### config.mk
export PLATFORM = asap7
export DESIGN_NAME = io_responder_flat
export DESIGN_NICKNAME = d
export VERILOG_FILES = /design/src/rtl/io_responder_if.sv /design/src/rtl/io_responder.sv /design/src/flat_wrapper.sv
export SDC_FILE = /design/constraint.sdc
export NUM_CORES = 1
export LEC_CHECK = 0
export BUFFER_PORTS_ARGS = -buffer_cell BUFx4_ASAP7_75t_R
export CAP_MARGIN = 20
export CORE_MARGIN = 1
export CORE_UTILIZATION = 57
export CORNER = BC
export CTS_BUF_LIST = BUFx8_ASAP7_75t_R BUFx16f_ASAP7_75t_R
export CTS_CLUSTER_DIAMETER = 40
export DETAILED_ROUTE_END_ITERATION = 8
export PLACE_DENSITY = 0.9
export REMOVE_ABC_BUFFERS = 1
export SKIP_LAST_GASP = 1
export SLEW_MARGIN = 15
export SYNTH_ARGS = -nofsm -noshare
export SYNTH_HDL_FRONTEND = slang
export SYNTH_SLANG_ARGS = --single-unit
### constraint.sdc
# times in ps, capacitances in fF
create_clock -name clk -period 387 [get_ports clk]
set_clock_uncertainty 15 [all_clocks]
set_input_delay 77.4 -clock clk [delete_from_list [all_inputs] [get_ports clk]]
set_output_delay 77.4 -clock clk [all_outputs]
set_load 3 [all_outputs]
### src/rtl/io_responder_if.sv
// CPU-side IO bus between the core and io_responder: strobes, address and store data
// going in, captured switch snapshot and error pulse coming back.
interface io_responder_if;
    logic        io_read;
    logic        io_write;
    logic [31:0] addr_in;
    logic [31:0] wdata;
    logic [7:0]  io_rdata;
    logic [7:0]  io_rdata2;
    logic        negative;
    logic        data_valid;
    logic        addr_err;

    modport master (
        output io_read, io_write, addr_in, wdata,
        input  io_rdata, io_rdata2, negative, data_valid, addr_err
    );

    modport slave (
        input  io_read, io_write, addr_in, wdata,
        output io_rdata, io_rdata2, negative, data_valid, addr_err
    );
endinterface

### src/rtl/io_responder.sv
// Board IO responder: debounces switches/sign/button, snapshots the switches on a button
// press for the CPU, drives memory-mapped LEDs and flags illegal accesses.
module io_responder #(
    parameter int unsigned DEB_CYCLES = 20,
    parameter logic [23:0] IO_BASE    = 24'hFFFFFC
) (
    input  logic               clk,
    input  logic               rst,
    io_responder_if.slave      bus,
    input  logic [15:0]        sw_raw,
    input  logic               sw_neg_raw,
    input  logic               btn_raw,
    output logic [15:0]        led
);

    localparam int unsigned CntW = (DEB_CYCLES > 1) ? $clog2(DEB_CYCLES) : 1;
    localparam logic [CntW-1:0] CntMax = CntW'(DEB_CYCLES - 1);

    typedef enum logic {StIdle, StHeld} state_e;

    logic [15:0]     sw_meta_q, sw_sync_q, sw_deb_q, sw_deb_d;
    logic            neg_meta_q, neg_sync_q, neg_deb_q, neg_deb_d;
    logic            btn_meta_q, btn_sync_q, btn_deb_q, btn_deb_d;
    logic [CntW-1:0] sw_cnt_q, sw_cnt_d, neg_cnt_q, neg_cnt_d, btn_cnt_q, btn_cnt_d;
    logic            sw_load, neg_load, btn_load;

    state_e      state_q, state_d;
    logic        capture;
    logic [7:0]  rdata_q, rdata2_q;
    logic        negative_q, valid_q, err_q;
    logic [15:0] led_q;

    logic        in_win, both, wr_lo, wr_hi, rd_clr, acc_err;
    logic [7:0]  off;
    logic        unused_wdata;

    assign unused_wdata = ^bus.wdata[31:8];

    // Each group loads only after DEB_CYCLES consecutive cycles of disagreement.
    always_comb begin
        sw_load   = (sw_sync_q != sw_deb_q) && (sw_cnt_q == CntMax);
        sw_cnt_d  = ((sw_sync_q == sw_deb_q) || sw_load) ? '0 : sw_cnt_q + CntW'(1);
        sw_deb_d  = sw_load ? sw_sync_q : sw_deb_q;
        neg_load  = (neg_sync_q != neg_deb_q) && (neg_cnt_q == CntMax);
        neg_cnt_d = ((neg_sync_q == neg_deb_q) || neg_load) ? '0 : neg_cnt_q + CntW'(1);
        neg_deb_d = neg_load ? neg_sync_q : neg_deb_q;
        btn_load  = (btn_sync_q != btn_deb_q) && (btn_cnt_q == CntMax);
        btn_cnt_d = ((btn_sync_q == btn_deb_q) || btn_load) ? '0 : btn_cnt_q + CntW'(1);
        btn_deb_d = btn_load ? btn_sync_q : btn_deb_q;
    end

    // A load always flips the debounced button, so the synced value gives the edge direction.
    always_comb begin
        state_d = state_q;
        capture = 1'b0;
        unique case (state_q)
            StIdle: begin
                if (btn_load && btn_sync_q) begin
                    state_d = StHeld;
                    capture = 1'b1;
                end
            end
            StHeld: begin
                if (btn_load && !btn_sync_q) state_d = StIdle;
            end
            default: state_d = StIdle;
        endcase
    end

    always_comb begin
        in_win  = (bus.addr_in[31:8] == IO_BASE);
        off     = bus.addr_in[7:0];
        both    = bus.io_read && bus.io_write;
        wr_lo   = !both && bus.io_write && in_win && (off == 8'h60);
        wr_hi   = !both && bus.io_write && in_win && (off == 8'h62);
        rd_clr  = !both && bus.io_read && in_win && ((off == 8'h70) || (off == 8'h72));
        acc_err = (bus.io_read || bus.io_write) && !(wr_lo || wr_hi || rd_clr);
    end

    always_ff @(posedge clk) begin
        if (rst) begin
            sw_meta_q  <= '0;
            sw_sync_q  <= '0;
            sw_deb_q   <= '0;
            sw_cnt_q   <= '0;
            neg_meta_q <= 1'b0;
            neg_sync_q <= 1'b0;
            neg_deb_q  <= 1'b0;
            neg_cnt_q  <= '0;
            btn_meta_q <= 1'b0;
            btn_sync_q <= 1'b0;
            btn_deb_q  <= 1'b0;
            btn_cnt_q  <= '0;
            state_q    <= StIdle;
            rdata_q    <= '0;
            rdata2_q   <= '0;
            negative_q <= 1'b0;
            valid_q    <= 1'b0;
            err_q      <= 1'b0;
            led_q      <= '0;
        end else begin
            sw_meta_q  <= sw_raw;
            sw_sync_q  <= sw_meta_q;
            sw_deb_q   <= sw_deb_d;
            sw_cnt_q   <= sw_cnt_d;
            neg_meta_q <= sw_neg_raw;
            neg_sync_q <= neg_meta_q;
            neg_deb_q  <= neg_deb_d;
            neg_cnt_q  <= neg_cnt_d;
            btn_meta_q <= btn_raw;
            btn_sync_q <= btn_meta_q;
            btn_deb_q  <= btn_deb_d;
            btn_cnt_q  <= btn_cnt_d;
            state_q    <= state_d;
            err_q      <= acc_err;
            if (wr_lo) led_q[7:0]  <= bus.wdata[7:0];
            if (wr_hi) led_q[15:8] <= bus.wdata[7:0];
            // Capture outranks a clearing read on the same edge.
            if (capture) begin
                rdata_q    <= sw_deb_d[7:0];
                rdata2_q   <= sw_deb_d[15:8];
                negative_q <= neg_deb_d;
                valid_q    <= 1'b1;
            end else if (rd_clr) begin
                valid_q    <= 1'b0;
            end
        end
    end

    assign bus.io_rdata   = rdata_q;
    assign bus.io_rdata2  = rdata2_q;
    assign bus.negative   = negative_q;
    assign bus.data_valid = valid_q;
    assign bus.addr_err   = err_q;
    assign led            = led_q;

endmodule

### src/flat_wrapper.sv
// flat-port wrapper written by rule: the top's interface ports become plain ports
module io_responder_flat 
#(
    parameter int unsigned DEB_CYCLES = 20,
    parameter logic [23:0] IO_BASE    = 24'hFFFFFC
)
  (clk, rst, sw_raw, sw_neg_raw, btn_raw, led, bus_io_read, bus_io_write, bus_addr_in, bus_wdata, bus_io_rdata, bus_io_rdata2, bus_negative, bus_data_valid, bus_addr_err);
  io_responder_if bus_i ();
  input  logic clk;
  input  logic rst;
  input  logic [15:0] sw_raw;
  input  logic sw_neg_raw;
  input  logic btn_raw;
  output logic [15:0] led;
  input wire logic [$bits(bus_i.io_read)-1:0] bus_io_read;
  input wire logic [$bits(bus_i.io_write)-1:0] bus_io_write;
  input wire logic [$bits(bus_i.addr_in)-1:0] bus_addr_in;
  input wire logic [$bits(bus_i.wdata)-1:0] bus_wdata;
  output wire logic [$bits(bus_i.io_rdata)-1:0] bus_io_rdata;
  output wire logic [$bits(bus_i.io_rdata2)-1:0] bus_io_rdata2;
  output wire logic [$bits(bus_i.negative)-1:0] bus_negative;
  output wire logic [$bits(bus_i.data_valid)-1:0] bus_data_valid;
  output wire logic [$bits(bus_i.addr_err)-1:0] bus_addr_err;
  assign bus_i.io_read = bus_io_read;
  assign bus_i.io_write = bus_io_write;
  assign bus_i.addr_in = bus_addr_in;
  assign bus_i.wdata = bus_wdata;
  assign bus_io_rdata = bus_i.io_rdata;
  assign bus_io_rdata2 = bus_i.io_rdata2;
  assign bus_negative = bus_i.negative;
  assign bus_data_valid = bus_i.data_valid;
  assign bus_addr_err = bus_i.addr_err;
  io_responder #(.DEB_CYCLES(DEB_CYCLES), .IO_BASE(IO_BASE)) u_core (.clk(clk), .rst(rst), .bus(bus_i), .sw_raw(sw_raw), .sw_neg_raw(sw_neg_raw), .btn_raw(btn_raw), .led(led));
endmodule
Yosys cells after proc, flatten, opt, wreduce, memory -nomap -nowiden
Index checks and enable logic that the tools add are counted.
{"block": "totals", "register_bits": 105, "elab_cells": 74, "output_inout_bits": 35}
{"block": "classes", "n_bitwise": 1, "n_mux": 8, "n_eq_ne": 14, "add_sub_neg": 3, "n_reduce_logical": 28}
{"cell": "8-bit by 7-bit equality test with 1-bit output, second input constant", "n": 4}
{"cell": "24-bit equality test, second input constant", "n": 1}
{"cell": "16-bit equality test", "n": 1}
{"cell": "16-bit two-way mux", "n": 1}
{"cell": "16-bit != test", "n": 1}
{"cell": "5-bit by 1-bit adder with 5-bit output, second input constant", "n": 3}
{"cell": "5-bit equality test, second input constant", "n": 3}
{"cell": "1-bit logical AND", "n": 14}
{"cell": "1-bit logical OR", "n": 7}
{"cell": "1-bit two-way mux", "n": 6}
{"cell": "2-bit OR reduction", "n": 3}
{"cell": "1-bit zero test", "n": 3}
{"cell": "1-bit equality test", "n": 2}
{"cell": "1-bit != test", "n": 2}
{"cell": "1-bit case mux with 2 select lines", "n": 1}
{"cell": "2-bit nonzero test", "n": 1}
{"cell": "1-bit NOT", "n": 1}

Longest topological paths before layout
Gate-level depths: netlist (run 1).
{"block": "logic_depth", "ltp_word": 9, "depth_mapped": 8, "ltp_nobuf": 6}

Worst setup path after synthesis (run 1)
No wires, ideal clock.
{"block": "synth_timing", "kind": "input -> register", "from": "input port bus_addr_in[15]", "to": "register u_core.led_q[13], in the netlist u_core.led[13]", "cell_stages": 8, "setup_ps": 15.2, "setup_slack_ps": 118.9, "arrival_ps": 237.9, "t_required_ps": 356.8, "cell_sequence": "AND4x1 NAND2x1 OR5x1 OR5x1 BUFx6f BUFx6f NAND2x1 OA211x2"}
{"block": "synth_between", "elab_chain_len": 3}
{"element": "start, declared", "line": "flat_wrapper.sv:17", "source": "input wire logic [$bits(bus_i.addr_in)-1:0] bus_addr_in;"}
{"element": "24-bit equality test", "line": "io_responder.sv:71", "source": "in_win = (bus.addr_in[31:8] == IO_BASE);"}
{"element": "1-bit logical AND (2 in a row)", "line": "io_responder.sv:75", "source": "wr_hi = !both && bus.io_write && in_win && (off == 8'h62);"}
{"element": "end signal, assigned", "line": "io_responder.sv:117", "source": "if (wr_hi) led_q[15:8] <= bus.wdata[7:0];"}
{"element": "end, declared", "line": "io_responder.sv:31", "source": "logic [15:0] led_q;"}
Every way passes these cells.
A chain may end at the register's enable or synchronous reset.

Final worst setup path (run 1)
{"block": "layout_timing", "from": "input port bus_addr_in[15]", "to": "register u_core.led_q[4], in the netlist u_core.led[4]"}
{"block": "layout_between", "elab_chain_len": 3}
{"element": "24-bit equality test", "line": "io_responder.sv:71"}
{"element": "1-bit logical AND (2 in a row)", "line": "io_responder.sv:74", "source": "wr_lo = !both && bus.io_write && in_win && (off == 8'h60);"}
{"element": "end signal, assigned", "line": "io_responder.sv:116", "source": "if (wr_lo) led_q[7:0] <= bus.wdata[7:0];"}
Every way passes these cells.

==> results of run 1 <==
==> cells in the mapped netlist <==
library cell  instances  share of area (%)
AND3x1               11                1.6
OA211x2              19                3.8
AO21x1                2               0.30
OA21x2                1               0.17
AO22x1               16                3.6
OR2x2                 6               0.90
BUFx3                 1               0.15
XOR2x2               23                6.3
OAI22x1              16                4.0
AND4x1                5               0.87
AND2x2               42                6.3
DFFHQNx1            104                 52
NOR2x1               38                5.7
XNOR2x2               1               0.27
OAI21x1               4               0.80
AND5x1                2               0.40
BUFx2                14                1.7
INVx1                47                3.5
BUFx6f                4               0.99
OR4x1                 5               0.87
OR5x1                 6                1.2
OR3x1                 5               0.75
NAND2x1              28                4.2
==> final cells by class <==
class,instances,area (um^2)
Clock buffer,12,2.245
Clock inverter,3,0.1604
Fill cell,472,29.48
Inverter,47,2.056
Multi-Input combinational cell,230,24.57
Sequential cell,104,30.33
Tap cell,74,2.158
Timing Repair Buffer,97,9.885
==> cell usage in the layout (no fill, tap or decap), types with 5 or more instances in the layout <==
| cell type | netlist | layout |
|---|---|---|
| AND2x2 | 42 | 42 |
| AND3x1 | 11 | 11 |
| AND4x1 | 5 | 5 |
| AO22x1 | 16 | 16 |
| BUFx4 | 0 | 96 |
| BUFx8 | 0 | 11 |
| DFFHQNx1 | 104 | 104 |
| INVx1 | 47 | 48 |
| NAND2x1 | 28 | 28 |
| NOR2x1 | 38 | 38 |
| OA211x2 | 19 | 19 |
| OAI22x1 | 16 | 16 |
| OR2x2 | 6 | 6 |
| OR3x1 | 5 | 5 |
| OR4x1 | 5 | 5 |
| OR5x1 | 6 | 6 |
| XOR2x2 | 23 | 23 |
==> how the worst max path moves through the flow <==
| stage | cells past startpoint | to | slack [ps] |
|---|---|---|---|
| 6_report | 7 | u_core.led[4] | 128 |
| 5_1_grt | 7 | u_core.led[3] | 123 |
| 4_1_cts | 7 | u_core.led[10] | 129 |
| 3_5_place_dp | 7 | u_core.led[10] | 80 |
| 3_3_place_gp | 7 | u_core.led[5] | 82 |
| 2_1_floorplan | 6 | u_core.led[0] | 109 |
==> logic make-up (layout without fill, tap and decap cells) <==
family	after synthesis	after routing
AO/OA/AOI/OAI	58	58
XOR/XNOR	24	24
buffers and inverters	66	159
flip-flops	104	104
AND/OR/NAND/NOR	148	148
==> registers in the layout, summed over array words and instances (netlist names), 5 cells and up <==
signal                count
u_core.btn_cnt_q          5
u_core.bus.io_rdata       8
u_core.bus.io_rdata2      8
u_core.led               16
u_core.neg_cnt_q          5
u_core.sw_cnt_q           5
u_core.sw_deb_q          16
u_core.sw_meta_q         16
u_core.sw_sync_q         16
==> report_power, final <==
group	internal (mW)	switching (mW)
sequential	0.412	0.00602
clock	0.154	0.131
combinational	0.0340	0.0200
==> routing by layer <==
| layer | wire length (um) | share of wire (%) | global-route usage, % |
|---|---|---|---|
| M2 | 334 | 35 | 15.49 |
| M3 | 448 | 47 | 15.87 |
| M5 | 31 | 3.2 | 2.890 |
| M6 | 0 | 0 | 0 |
| M7 | 0 | 0 | 0 |
| M4 | 140 | 15 | 6.504 |
==> results_dict.tcl, run 1 <==
set metrics [dict create \
    layout_setup_ws_ps 127.9 \
    vias_per_cell 6.257 \
    critPathBufInv 1 \
    synth_cell_types 23 \
    avgSynthCellArea_um2 0.1466 \
    p_per_area_mw_per_mm2 10610 \
    timing.fmax_mhz 3860 \
    grt_pass1_wl_um 1588 \
    synth-compound-area-share_pct 12.61 \
    hp-start "u_core.sw_meta_q[11]" \
    root_buffer "BUFx8" \
    num_rows 37 \
    cts_num_sinks 104 \
    synth-adder-area-share_pct 0 \
    required_ps 405 \
    place.detailed.hpwl_um 711.9 \
    crit_type "in2reg" \
    clk_latency_ps 42 \
    rrSetupSlack_ps 135 \
    final_util_pct 70.78 \
    syn-cell-area_um2 58.64 \
    cts_resized 0 \
    die_y_um 12.14 \
    clockBufferDepth 2 \
    portBuffers 96 \
    synth_comb_area_leader "simple AND/OR/NAND/NOR gates" \
    drc 0 \
    yosysWarnings 1 \
    slew_headroom_pct 49.01 \
    min_path_cells 1 \
    timing.rr.start "u_core.sw_cnt_q[0]" \
    grt_overflow 0 \
    slew_violations 0 \
    fin_cells 567 \
    endpoint_kind "register" \
    core_area_um2 100.9 \
    yosysSeqAreaShare_pct 51.72 \
    min_period_ps 259.1 \
    wl_per_cell_um 1.686 \
    gp_congestion 0.5527 \
    final-setup-viol-count 0 \
    critical-path-top-delay-family "simple AND/OR/NAND/NOR gates" \
    fin_crit_sh_pct 66.95 \
    final_area_um2 71.40 \
    synth_xor_xnor_area_share_pct 6.564 \
    leakagePower_nw 44.85 \
    clkTransAtPathRegs_ps 15 \
    whs_ps 16.36 \
    die-area_um2 147.4 \
    antennaDiodeCount 0 \
    crit_path_start "bus_addr_in[15]" \
    crit_chain "BUFx4 > AND4x1 > NAND2x1 > OR5x1 > OR5x1 > NAND2x1 > OA211x2" \
    antenna_left 0 \
    placed_cells 552 \
    cts_setup_buffers 0 \
    area_delta_synth_final_pct 21.75 \
    dpl_cell_area_um2 68.99 \
    r2r_end "u_core.bus.io_rdata[7]" \
    cpPeakStageDelay_ps 72 \
    cp-start-kind "input port" \
    max_cap_violations 0 \
    drive_gt1_share_pct 41.18 \
    firstDrtPassIters 4 \
    ios 121 \
    max-vdd-ir-drop_mv 5.362 \
    hold_viol 0 \
    initial_utilization_pct 58.13 \
    final_nets 575 \
    synth_simple_gate_area_share_pct 22.73 \
    fp.dieW_um 12.14 \
    worstRegToRegCells 5 \
    path_max_fanout 16 \
    slowest_stage "OR5x1" \
    cts_tree "built" \
    synthCells 400 \
    grt.total_usage_pct 8.234 \
    grt_pass1_vias 3576 \
    rsz0062_at_grt "false" \
    numCtsBuffers 9 \
    status "finished, final reports clean" \
    synth_seq_cells 104 \
    num_vias 3548 \
    initialDrtViolationCount 86 \
    power.total_mw 0.7575 \
    postCtsHoldBufs 0 \
    wl_um 956 \
    tns_ps 0 \
    tightest_slew_ps 163.2 \
    hp-class "reg2reg" \
    htreeDepth 3 \
    critPathArrivalTime_ps 277 \
    hold_end "u_core.sw_sync_q[11]" \
    place_ws_ps 80.10 \
    grt_max_degree 44 \
]
(Power assumes the default switching activity.)
==> inputs of run 2 (changes only) <==
Settings changed: CORE_UTILIZATION 57 to 53, PLACE_DENSITY 0.9 to 0.85.
Clock period 387 ps to 270 ps, I/O delays scaled along.
==> results_dict.tcl, run 2 (synthesized netlist as in run 1, its figures left out) <==
set metrics [dict create \
    wl_per_cell_um 1.673 \
    slew_violations 0 \
    seqPwrFrac_pct 57.5 \
    core_area_um2 107.5 \
    wl_um 962 \
    clkTransAtPathRegs_ps 14 \
    grt_max_degree 36 \
    num_rows 38 \
    layout_setup_ws_ps 43.00 \
    ios 121 \
    p_per_area_mw_per_mm2 14540 \
    cp-start-kind "register" \
    cts_num_sinks 104 \
    mostFrequentLayoutCells "104 x DFFHQNx1, 96 x BUFx4, 49 x INVx1" \
    switching_share_pct 21.79 \
    fillers 504 \
    tns_ps 0 \
    clk_latency_ps 42 \
    max_cap_violations 0 \
    portBuffers 96 \
    numCtsBuffers 9 \
    drive_gt1_share_pct 41.68 \
    crit_type "reg2reg" \
    place.detailed.hpwl_um 729.9 \
    antennaDiodeCount 0 \
    worstRegToRegCells 6 \
    place_ws_ps 12.54 \
    cts_tree "built" \
    vias_per_cell 6.207 \
    leakagePower_nw 45.46 \
    power_frac_clock_pct 34.9 \
    initialDrtViolationCount 60 \
    die_y_um 12.52 \
    final_common_cell "DFFHQNx1" \
    endpoint_kind "register" \
    htreeDepth 3 \
    critPathArrivalTime_ps 240 \
    required_ps 283 \
    final_util_pct 66.81 \
    cts_resized 0 \
    initial_utilization_pct 54.56 \
    postCtsHoldBufs 0 \
    final_nets 581 \
    grt_pass1_vias 3789 \
    slew_headroom_pct 66.08 \
    timing.fmax_mhz 4405 \
    fin_crit_sh_pct 84.08 \
    grt_pass1_wl_um 1612 \
    min_period_ps 227.0 \
    area_delta_synth_final_pct 22.45 \
    cts_setup_buffers 0 \
    antenna_left 0 \
    hp-class "in2reg" \
    drc 0 \
    clockBufferDepth 2 \
    root_buffer "BUFx8" \
    hold_viol 0 \
    rsz0062_at_grt "false" \
    num_vias 3569 \
    gp_congestion 0.5516 \
    min_path_cells 2 \
    p_switching_mw 0.2274 \
    power_frac_comb_pct 7.6 \
    power.internal_mw 0.8164 \
    fp.dieW_um 12.52 \
    tightest_slew_ps 108.6 \
    die-area_um2 156.7 \
    final-setup-viol-count 0 \
    grt_overflow 0 \
    firstDrtPassIters 3 \
    max-vdd-ir-drop_mv 8.771 \
    whs_ps 13.63 \
    grt.total_usage_pct 8.104 \
    path_max_fanout 17 \
    status "finished, final reports clean" \
]
[run 2: cell count changes in the layout (fill, tap and decap cells not counted), sizes merged]
cell,previous run,this run
BUF,109,113
INV,50,52
[run 2: worst max-delay path: stages (launching register included)]
cell	delay, ps
DFFHQNx1	40
XOR2x2	22
OR4x1	26
OR5x1	31
OR2x2	33
AO22x1	31
OAI22x1	14
[run 2: final timing paths]
check	startpoint	end	slack (ps)
max	u_core.sw_sync_q[9]	u_core.bus.io_rdata[2]	43
min	sw_raw[4]	u_core.sw_meta_q[4]	14
max reg2reg	u_core.sw_sync_q[9]	u_core.bus.io_rdata[2]	43
min reg2reg	u_core.sw_meta_q[8]	u_core.sw_sync_q[8]	16
[run 2: area by class of cell]
class	count	area, um^2	area share, %
clock buffers	10	1.750	2.437
clock inverters	5	0.3062	0.4264
inverters	47	2.056	2.863
multi-input cells	230	24.57	34.21
flip-flops and latches	104	30.33	42.23
well taps	76	2.216	3.086
repair buffers	103	10.59	14.74
[run 2: per-stage QoR]
stage	total power [mW]	cells	cell area, um^2
after floorplan	0.6535	381	56.95
after global placement	0.6971	560	69.75
after detailed placement	0.6986	560	69.75
after CTS	1.048	575	71.81
after global routing	1.069	575	71.81
final	1.044	575	71.81
[run 2: power groups by stage]
| stage | Clock, mW | Sequential (mW) | Combinational [mW] |
|---|---|---|---|
| 2_1_floorplan | 0 | 0.618 | 0.0358 |
| 3_3_place_gp | 0 | 0.618 | 0.0789 |
| 3_5_place_dp | 0 | 0.619 | 0.0800 |
| 4_1_cts | 0.368 | 0.600 | 0.0801 |
| 5_1_grt | 0.386 | 0.600 | 0.0829 |
| 6_report | 0.364 | 0.600 | 0.0796 |
[run 2: per-layer routing]
layer / GRT usage [%] / vias to the layer above / routed length, um
M1: - / 1495 / -
M5: 2.450 / 0 / 27
M7: 0 / - / 0
M2: 14.81 / 1861 / 328
M3: 15.94 / 175 / 458
M4: 6.875 / 38 / 148
M6: 0 / 0 / 0
==> inputs of run 3 (changes only) <==
Clock period 270 ps to 210 ps, I/O delays scaled along.
==> results_dict.tcl, run 3 (synthesized netlist as in run 1, its figures left out) <==
set metrics [dict create \
    tightest_slew_ps 73.12 \
    final_util_pct 68.43 \
    max-vdd-ir-drop_mv 11.17 \
    min_path_cells 2 \
    p_per_area_mw_per_mm2 18460 \
    vias_per_cell 6.027 \
    final-setup-viol-count 26 \
    area_delta_synth_final_pct 25.43 \
    hold_end "u_core.sw_meta_q[12]" \
    firstDrtPassIters 3 \
    grt_overflow 0 \
    rsz0062_at_grt "true" \
    drive_gt1_share_pct 43.99 \
    slew_violations 0 \
    wl_per_cell_um 1.610 \
    route.m3.wl_um 451 \
    num_rows 38 \
    violations "setup timing" \
    grt_pass1_wl_um 1614 \
    drc 0 \
    max_cap_violations 0 \
    antenna_left 0 \
    initialDrtViolationCount 43 \
    grt.total_usage_pct 7.954 \
    layout_setup_ws_ps -8.731 \
    leakagePower_nw 47.21 \
    power.internal_mw 1.044 \
    rrSetupSlack_ps -9 \
    timing.fmax_mhz 4572 \
    core_area_um2 107.5 \
    critical-path-top-delay-family "simple AND/OR/NAND/NOR gates" \
    p_switching_mw 0.3143 \
    final_common_cell "DFFHQNx1" \
    required_ps 223 \
    mostFrequentLayoutCells "104 x DFFHQNx1, 96 x BUFx4, 48 x INVx1" \
    worstRegToRegCells 6 \
    ios 121 \
    path_max_fanout 17 \
    hold_viol 0 \
    cts_tree "built" \
    r2r_end "u_core.bus.io_rdata[3]" \
    cts_num_sinks 104 \
    seqPwrFrac_pct 56.6 \
    tns_ps -125.2 \
    die-area_um2 156.7 \
    clk_latency_ps 41 \
    power_frac_comb_pct 8.2 \
    htreeDepth 3 \
    die_y_um 12.52 \
    min_period_ps 218.7 \
    grt_max_degree 26 \
    root_buffer "BUFx8" \
    cpPeakStageDelay_ps 40 \
    m4RoutedLength_um 140 \
    final_nets 597 \
    status "complete, but fails checks" \
    critPathBufInv 0 \
    clkTransAtPathRegs_ps 15 \
    timing.rr.start "u_core.sw_sync_q[2]" \
    wl_um 953 \
    antennaDiodeCount 0 \
    whs_ps 1.982 \
    clockBufferDepth 2 \
    switching_share_pct 23.14 \
    critPathArrivalTime_ps 231 \
    initial_utilization_pct 54.56 \
    gp_congestion 0.5558 \
    routed.top_layer "M5" \
    numCtsBuffers 9 \
    slowest_stage "DFFHQNx1" \
    crit_chain "XOR2x2 > OR4x1 > OR5x1 > OR2x6 > AO22x1 > OAI22x1" \
    fp.dieW_um 12.52 \
    drt-m2-wl_um 333 \
    crit_type "reg2reg" \
    endpoint_kind "register" \
    fin_crit_sh_pct 104.2 \
    hp-start "sw_raw[12]" \
    num_vias 3568 \
    place.detailed.hpwl_um 751.4 \
    cp-start-kind "register" \
    portBuffers 96 \
    hp-class "in2reg" \
    power_frac_clock_pct 35.2 \
    grt_pass1_vias 3806 \
    slew_headroom_pct 77.15 \
]
run 3: area by class of cell:
cell class,count,area (um^2)
inverter,47,2.056
sequential,104,30.33
fill,504,33.93
timing repair buffer,119,11.94
clock buffer,9,1.575
tap,76,2.216
clock inverter,7,0.7727
multi-input combinational,230,24.67
run 3: worst max-delay path by stage:
stage	start	endpoint	slack, ps	cells after the start
6_report	u_core.sw_sync_q[2]	u_core.bus.io_rdata[3]	-9	6
4_1_cts	u_core.sw_sync_q[9]	u_core.bus.io_rdata[3]	-9	6
3_5_place_dp	bus_addr_in[16]	u_core.led[5]	-35	8
5_1_grt	u_core.sw_sync_q[11]	u_core.bus.io_rdata[3]	-14	6
2_1_floorplan	bus_addr_in[15]	u_core.led[0]	-33	6
3_3_place_gp	bus_addr_in[15]	u_core.led[9]	-33	8
run 3: per-layer routing:
metal	GRT usage [%]	vias to the layer above
M7	0	-
M6	0	0
M5	1.885	0
M4	6.302	37
M3	16.11	171
M2	14.83	1832
M1	-	1528
run 3: power by group through the flow:
stage               combinational (mW)  clock (mW)  sequential, mW
floorplan                       0.0461           0           0.794
global placement                 0.105           0           0.794
detailed placement               0.107           0           0.794
CTS                              0.109       0.482           0.770
global route                     0.115       0.503           0.769
finish                           0.111       0.478           0.769
run 3: stage by stage:
stage	power, mW	setup slack, ps	area [um^2]	instances
after floorplan	0.8402	-32.81	56.95	381
after global placement	0.8992	-32.53	70.60	569
after detailed placement	0.9010	-34.81	70.60	569
after CTS	1.361	-8.892	73.12	586
after global routing	1.388	-14.28	73.56	592
final	1.358	-8.731	73.56	592
run 3: what timing repair did:
item	in CTS	in global routing
setup buffers	0	0
hold endpoints to repair	2	6
hold buffers	1	6
pin swaps	1	0
setup endpoints to repair	37	33
gates resized for setup	2	0
